===== config.mk =====
export PLATFORM = asap7
export DESIGN_NAME = multi_range_finder
export DESIGN_NICKNAME = d
export VERILOG_FILES = /design/src/rtl/multi_range_finder_pkg.sv /design/src/rtl/multi_range_finder_channel.sv /design/src/rtl/multi_range_finder.sv
export SDC_FILE = /design/constraint.sdc
export NUM_CORES = 1
export LEC_CHECK = 0
export ABC_CLOCK_PERIOD_IN_PS = 640
export BUFFER_PORTS_ARGS = -buffer_cell BUFx2_ASAP7_75t_R
export CORE_MARGIN = 2
export CORE_UTILIZATION = 60
export CORNER = BC
export DETAILED_ROUTE_END_ITERATION = 12
export GPL_ROUTABILITY_DRIVEN = 0
export PLACE_DENSITY = 0.82
export SLEW_MARGIN = 20
export SYNTH_ARGS = -nofsm -noshare
export SYNTH_HDL_FRONTEND = slang
export SYNTH_SLANG_ARGS = --single-unit

===== constraint.sdc =====
# times in ps, capacitances in fF
create_clock -name clock -period 640 [get_ports clock]
set_input_delay 128 -clock clock [delete_from_list [all_inputs] [get_ports clock]]
set_output_delay 128 -clock clock [all_outputs]
set_load 1 [all_outputs]

===== src/rtl/multi_range_finder_pkg.sv =====
// range_finder_pkg
// Shared types and helpers for multi_range_finder and range_channel.
//   - rf_state_t       : session FSM state encoding
//   - rf_min_sentinel  : value that any real sample will undercut (type max)
//   - rf_max_sentinel  : value that any real sample will exceed (type min)
//   - rf_less          : width-aware signed/unsigned less-than
// Helpers work on RF_MAX_W-bit containers; callers zero-extend their
// WIDTH-bit operands and truncate results back to WIDTH bits.
// WIDTH is therefore limited to at most RF_MAX_W bits.
package range_finder_pkg;

  localparam int RF_MAX_W = 64;

  typedef enum logic [1:0] {
    RF_IDLE  = 2'd0,
    RF_RUN   = 2'd1,
    RF_ERROR = 2'd2
  } rf_state_t;

  // Single set bit at the sign position of a width-bit value.
  function automatic logic [RF_MAX_W-1:0] rf_msb(input int width);
    return RF_MAX_W'(1) << (width - 1);
  endfunction

  function automatic logic [RF_MAX_W-1:0] rf_min_sentinel(input int width,
                                                         input logic signed_mode);
    logic [RF_MAX_W-1:0] mask;
    mask = (width >= RF_MAX_W) ? '1 : ((RF_MAX_W'(1) << width) - RF_MAX_W'(1));
    return signed_mode ? (mask & ~rf_msb(width)) : mask;
  endfunction

  function automatic logic [RF_MAX_W-1:0] rf_max_sentinel(input int width,
                                                         input logic signed_mode);
    return signed_mode ? rf_msb(width) : '0;
  endfunction

  // Flipping the sign bit maps two's-complement order onto unsigned order,
  // so one unsigned comparator serves both modes.
  function automatic logic rf_less(input logic [RF_MAX_W-1:0] a,
                                   input logic [RF_MAX_W-1:0] b,
                                   input int width,
                                   input logic signed_mode);
    logic [RF_MAX_W-1:0] bias;
    bias = signed_mode ? rf_msb(width) : '0;
    return (a ^ bias) < (b ^ bias);
  endfunction

endpackage


===== src/rtl/multi_range_finder_channel.sv =====
// range_channel
// One running min/max tracker. Initialises on init_i (to the sample when
// valid_i, else to the empty sentinel) and otherwise folds in each valid
// sample. Next-state values are exported so the owner can latch a result
// that includes the sample presented in the same cycle.
// Ports:
//   clock, reset_n  : clock / asynchronous active-low reset
//   init_i          : start a fresh tracking window this cycle
//   valid_i         : sample_i is to be used this cycle
//   sample_i        : channel sample
//   min_next_o      : running minimum after this cycle
//   max_next_o      : running maximum after this cycle
module range_channel
  import range_finder_pkg::*;
#(
  parameter int WIDTH  = 16,
  parameter int SIGNED = 0
) (
  input  logic             clock,
  input  logic             reset_n,
  input  logic             init_i,
  input  logic             valid_i,
  input  logic [WIDTH-1:0] sample_i,
  output logic [WIDTH-1:0] min_next_o,
  output logic [WIDTH-1:0] max_next_o
);

  localparam logic IS_SIGNED = (SIGNED != 0);
  localparam logic [WIDTH-1:0] MIN_SENT = WIDTH'(rf_min_sentinel(WIDTH, IS_SIGNED));
  localparam logic [WIDTH-1:0] MAX_SENT = WIDTH'(rf_max_sentinel(WIDTH, IS_SIGNED));

  logic [WIDTH-1:0] min_q, min_d;
  logic [WIDTH-1:0] max_q, max_d;

  always_comb begin
    min_d = min_q;
    max_d = max_q;
    if (init_i) begin
      min_d = valid_i ? sample_i : MIN_SENT;
      max_d = valid_i ? sample_i : MAX_SENT;
    end else if (valid_i) begin
      if (rf_less(RF_MAX_W'(sample_i), RF_MAX_W'(min_q), WIDTH, IS_SIGNED)) begin
        min_d = sample_i;
      end
      if (rf_less(RF_MAX_W'(max_q), RF_MAX_W'(sample_i), WIDTH, IS_SIGNED)) begin
        max_d = sample_i;
      end
    end
  end

  always_ff @(posedge clock or negedge reset_n) begin
    if (!reset_n) begin
      min_q <= MIN_SENT;
      max_q <= MAX_SENT;
    end else begin
      min_q <= min_d;
      max_q <= max_d;
    end
  end

  assign min_next_o = min_d;
  assign max_next_o = max_d;

endmodule


===== src/rtl/multi_range_finder.sv =====
// multi_range_finder
// Tracks running min/max/range on NUM_CH channels sharing one go/finish
// session and one sample strobe. Results latch on the edge that ends a
// finish cycle in RUN and are flagged by a one-cycle result_valid.
// Ports:
//   clock, reset_n          : clock / asynchronous active-low reset
//   data_in [NUM_CH*WIDTH]  : packed samples, channel k at [k*WIDTH +: WIDTH]
//   data_valid              : data_in qualifier
//   go, finish              : session start/restart and end
//   min_out/max_out/range_out : latched per-channel results
//   result_valid            : one-cycle pulse on each new latch
//   empty                   : last latched session had no valid samples
//   sample_count [COUNT_W]  : latched saturated sample count
//                             (only with MULTI_RANGE_FINDER_COUNT_EN)
//   debug_error             : high while in ERROR
// Optional feature macro: MULTI_RANGE_FINDER_COUNT_EN
module multi_range_finder
  import range_finder_pkg::*;
#(
  parameter int WIDTH   = 16,
  parameter int NUM_CH  = 4,
  parameter int SIGNED  = 0,
  parameter int COUNT_W = 16
) (
  input  logic                    clock,
  input  logic                    reset_n,
  input  logic [NUM_CH*WIDTH-1:0] data_in,
  input  logic                    data_valid,
  input  logic                    go,
  input  logic                    finish,
  output logic [NUM_CH*WIDTH-1:0] min_out,
  output logic [NUM_CH*WIDTH-1:0] max_out,
  output logic [NUM_CH*WIDTH-1:0] range_out,
  output logic                    result_valid,
  output logic                    empty,
`ifdef MULTI_RANGE_FINDER_COUNT_EN
  output logic [COUNT_W-1:0]      sample_count,
`endif
  output logic                    debug_error
);

  localparam logic [COUNT_W-1:0] COUNT_MAX = '1;

  rf_state_t state_q;

  logic init_c;   // trackers restart this cycle
  logic upd_c;    // valid sample folds into the running session
  logic latch_c;  // session ends cleanly; results latch on this edge

  logic [COUNT_W-1:0] count_q, count_d;

  logic [NUM_CH*WIDTH-1:0] min_next, max_next, range_next;
  logic [NUM_CH*WIDTH-1:0] min_out_q, max_out_q, range_out_q;
  logic                    result_valid_q, empty_q;
`ifdef MULTI_RANGE_FINDER_COUNT_EN
  logic [COUNT_W-1:0]      sample_count_q;
`endif

  always_comb begin
    init_c  = 1'b0;
    upd_c   = 1'b0;
    latch_c = 1'b0;
    unique case (state_q)
      RF_IDLE:  init_c = go && !finish;
      RF_RUN: begin
        init_c  = go && !finish;
        latch_c = finish && !go;
        // Includes the finish-cycle sample; go&finish discards everything.
        upd_c   = data_valid && !go;
      end
      RF_ERROR: init_c = go;
      default: ;
    endcase
  end

  always_comb begin
    count_d = count_q;
    if (init_c) begin
      count_d = data_valid ? COUNT_W'(1) : '0;
    end else if (upd_c && (count_q != COUNT_MAX)) begin
      count_d = count_q + COUNT_W'(1);
    end
  end

  for (genvar gi = 0; gi < NUM_CH; gi++) begin : g_ch
    range_channel #(
      .WIDTH  (WIDTH),
      .SIGNED (SIGNED)
    ) u_ch (
      .clock      (clock),
      .reset_n    (reset_n),
      .init_i     (init_c),
      .valid_i    (data_valid && (init_c || upd_c)),
      .sample_i   (data_in[gi*WIDTH +: WIDTH]),
      .min_next_o (min_next[gi*WIDTH +: WIDTH]),
      .max_next_o (max_next[gi*WIDTH +: WIDTH])
    );
    // Modular subtraction gives the correct unsigned span in both modes.
    assign range_next[gi*WIDTH +: WIDTH] =
        max_next[gi*WIDTH +: WIDTH] - min_next[gi*WIDTH +: WIDTH];
  end

  always_ff @(posedge clock or negedge reset_n) begin
    if (!reset_n) begin
      count_q <= '0;
    end else begin
      count_q <= count_d;
    end
  end

  always_ff @(posedge clock or negedge reset_n) begin
    if (!reset_n) begin
      state_q        <= RF_IDLE;
      min_out_q      <= '0;
      max_out_q      <= '0;
      range_out_q    <= '0;
      result_valid_q <= 1'b0;
      empty_q        <= 1'b0;
`ifdef MULTI_RANGE_FINDER_COUNT_EN
      sample_count_q <= '0;
`endif
    end else begin
      result_valid_q <= latch_c;
      unique case (state_q)
        RF_IDLE: begin
          if (finish)  state_q <= RF_ERROR;
          else if (go) state_q <= RF_RUN;
        end
        RF_RUN: begin
          if (go && finish) state_q <= RF_ERROR;
          else if (finish)  state_q <= RF_IDLE;
        end
        RF_ERROR: begin
          if (go) state_q <= RF_RUN;
        end
        default: state_q <= RF_IDLE;
      endcase
      if (latch_c) begin
        if (count_d != '0) begin
          min_out_q   <= min_next;
          max_out_q   <= max_next;
          range_out_q <= range_next;
          empty_q     <= 1'b0;
        end else begin
          min_out_q   <= '0;
          max_out_q   <= '0;
          range_out_q <= '0;
          empty_q     <= 1'b1;
        end
`ifdef MULTI_RANGE_FINDER_COUNT_EN
        sample_count_q <= count_d;
`endif
      end
    end
  end

  assign min_out      = min_out_q;
  assign max_out      = max_out_q;
  assign range_out    = range_out_q;
  assign result_valid = result_valid_q;
  assign empty        = empty_q;
`ifdef MULTI_RANGE_FINDER_COUNT_EN
  assign sample_count = sample_count_q;
`endif
  assign debug_error  = (state_q == RF_ERROR);

endmodule

==> results.tsv <==
metric	value	unit
cts_resized	0	
violations	max-slew violations	
max_slew_margin	-0.2151	
cts_made_buffers	19	
die_h	26.90	µm
tightest_slew	388.8	ps
grt_pass1_vias	20310	
grt_use_total	0.1178	
crit_fanout	106	
drive_gt1_frac	0.3294	
start_util	0.6072	
final_nets	2756	
cts_tree	done	
coreArea	518.1	µm²
dr_wl_m4	976	µm
drc	0	
fin_skew	10.80	ps
yosysWarnings	1	
slew_violations	49	
powerDensity	16350	mW/mm²
critPathMaxStageDelay	68	ps
leakagePower	178.9	nW
seq_area_frac_synth	0.4098	
dr.pass1.iters	4	
syn-mean-instance-area	0.1450	µm²
wl_m3	3.493	mm
path_cells	BUFx2, NOR2x1, AND3x1, OAI21x1, OR2x2, OR4x1, OR5x1, XOR2x2, AND2x2, OR5x1, NOR3x1, AOI21x1, BUFx6f, AO22x1	
grt_remaining_overflow	0	
max_freq	1792	MHz
htreeDepth	1	
wirelength	7.312	mm
ys.flop_type	DFFASRHQNx1	
rows	84	
cp.arrival	617	ps
die_x	26.90	µm
drt-initial-drc-count	682	
synth-seq-cells	340	
wl_m2	2.499	mm
ant_nets	0	
grt_start_max_net_pins	107	
synthArstFlopShare	1.000	
critPathSlowestCell	AO22x1	
worstSkewPairLatency	73	ps
hold_path_class	reg2reg	
cap_viol_max_count	0	
setup_tns	0	ps
post-route-min-period	558.0	ps
syn_area	314.5	µm²
ir_drop	4.434	mV
io_pins	264	
status	finished with violations	
cts-root-buf	BUFx8	
crit_required	699	ps
finalCritPeriodShare	0.8718	
via_per_inst	7.882	
yosysUniqueCellTypes	50	
n_antenna_cell	0	
synth_cells	2170	
io_buffers	263	
setup_viol	0	
end_kind	flip-flop	
nFillCells	2530	
start_kind	input port	
hold_depth	1	
rsz0062_at_grt	no	
cp_common_cell	OR5x1	
cts.sinks	340	
die_area	723.4	µm²
setup_ws	82.05	ps
hold_viol_final	0	
clk_transition_reported_paths	13	ps
pre_cts_slack	69.09	ps
num_vias	22550	
postCtsSetupBuffers	0	
clk_path_buf_depth	3	
ff2ff_path_depth	13	
holdBufCountCts	0	
area_growth	12.18	%
grt_pass1_wl	11.23	mm
dpl.hpwl	5.560	mm
critPathKind	in2reg	
wl_per_cell	2.556	µm
worst max-delay path: cells and delay by family:
family	cells	cell delay [ps]
xor gates and xnor gates	1	20
AOI/OAI and AO/OA	3	95
buffers and inverters	2	48
and+or+nand+nor	8	202
cell usage in the layout (no fill, tap or decap), drive strengths merged, types with 4 or more instances in the layout:
cell       instances
OA21              61
AND2              87
AO221             13
OAI21             30
AO211              6
OR2               49
NOR2              43
NAND3              7
XOR2              77
OR3               54
OAI22             10
AND3              46
TIEHI            340
OA31              12
AOI21             35
AO32              11
AO21             119
AND4              41
NOR3               7
AOI211             6
DFFASRHQN        340
OA211             55
INV              378
OR5               14
MAJ               85
OR4               30
XNOR2            122
NAND2             61
AO31               6
AOI22             18
AO22             197
FA                 4
BUF              310
OA22              11
metrics by stage:
stage / instances / hold WS (ps) / power (W) / cell area [µm²] / utilization
global placement: 2829 / 38.52 / 0.005126 / 345.2 / 0.6663
detailed placement: 2829 / 38.79 / 0.005166 / 345.2 / 0.6663
finish: 2861 / 39.23 / 0.005769 / 352.9 / 0.6811
CTS: 2860 / 39.12 / 0.005766 / 352.5 / 0.6805
global route: 2861 / 39.57 / 0.005958 / 352.9 / 0.6811
floorplan: 2509 / 37.25 / 0.004623 / 329.4 / -
final timing paths:
kind | slack, ps | from | to
max | 82 | go | range_out[18]
min | 39 | range_out[25] | range_out[25]
max reg2reg | 102 | state_q[0] | range_out[16]
min reg2reg | 39 | range_out[25] | range_out[25]
max in group asynchronous | 411 | reset_n | g_ch[1].u_ch.min_q[2]
min in group asynchronous | 60 | reset_n | min_out[45]
power breakdown:
part	internal, W	switching (W)
logic	0.00193	0.00174
registers	0.00126	0.000253
clock network	0.000306	0.000284
cell usage after synthesis, types with 5 or more instances:
| master | instances | area (µm²) |
|---|---|---|
| AO31x2 | 6 | 1.400 |
| AND2x2 | 86 | 7.523 |
| OA22x2 | 11 | 1.604 |
| OR2x2 | 49 | 4.287 |
| BUFx2 | 104 | 7.582 |
| BUFx6f | 9 | 1.312 |
| AO221x1 | 13 | 1.895 |
| NOR3x1 | 7 | 1.123 |
| AO32x1 | 10 | 1.166 |
| NAND3x1 | 7 | 1.123 |
| OR3x1 | 54 | 4.724 |
| XNOR2x2 | 108 | 17.32 |
| OAI21x1 | 30 | 3.499 |
| INVx1 | 370 | 16.18 |
| OR4x1 | 30 | 3.062 |
| OAI22x1 | 10 | 1.458 |
| OA211x2 | 55 | 6.415 |
| XNOR2x1 | 14 | 2.449 |
| AOI21x1 | 35 | 4.082 |
| AOI22x1 | 18 | 2.624 |
| AND3x1 | 46 | 4.024 |
| DFFASRHQNx1 | 340 | 128.9 |
| AOI211x1 | 6 | 1.050 |
| BUFx3 | 17 | 1.487 |
| OA21x2 | 61 | 6.226 |
| XOR2x2 | 72 | 11.55 |
| MAJx2 | 85 | 11.15 |
| NOR2x1 | 43 | 3.762 |
| XOR2x1 | 5 | 0.8748 |
| AO22x1 | 193 | 25.33 |
| OA31x2 | 12 | 2.624 |
| AO21x1 | 117 | 10.24 |
| AND4x1 | 39 | 3.980 |
| OR5x1 | 14 | 1.633 |
| AO211x2 | 6 | 1.400 |
| NAND2x1 | 57 | 4.986 |
flip-flops by register name (all words and copies together) (netlist names):
register / count
count_q: 16
empty: 1
g_ch.u_ch.max_q: 64
g_ch.u_ch.min_q: 64
max_out: 64
min_out: 64
range_out: 64
result_valid: 1
state_q: 2
layer usage:
metal | global-route usage | share of wire | vias up
M3 | 0.2336 | 0.48 | 1730
M7 | 0 | 0 | -
M1 | - | - | 8031
M4 | 0.03647 | 0.13 | 227
M6 | 0 | 0 | 0
M2 | 0.2731 | 0.34 | 12560
M5 | 0.03420 | 0.047 | 0
cell type report:
class	instances	area, µm²	share of cell area
clock buffers	26	6.896	0.01954
clock inverters	5	0.4811	0.001364
inverters	373	16.36	0.04636
multi-input cells	1325	158.8	0.4500
flip-flops and latches	340	128.9	0.3653
well taps	168	4.899	0.01388
tie cells	340	14.87	0.04215
repair buffers	284	21.70	0.06148
kinds of logic (layout without fill, tap and decap cells):
kind of cell,Yosys count,in the layout,synth area share
xor+xnor,199,199,0.1023
flops,340,340,0.4098
simple gates,441,441,0.1317
fa+ha+maj,89,89,0.03806
other cells,1,340,0.0001391
compound gates,596,596,0.2326
buf+inv,504,688,0.08538
(Power assumes the default switching activity.)
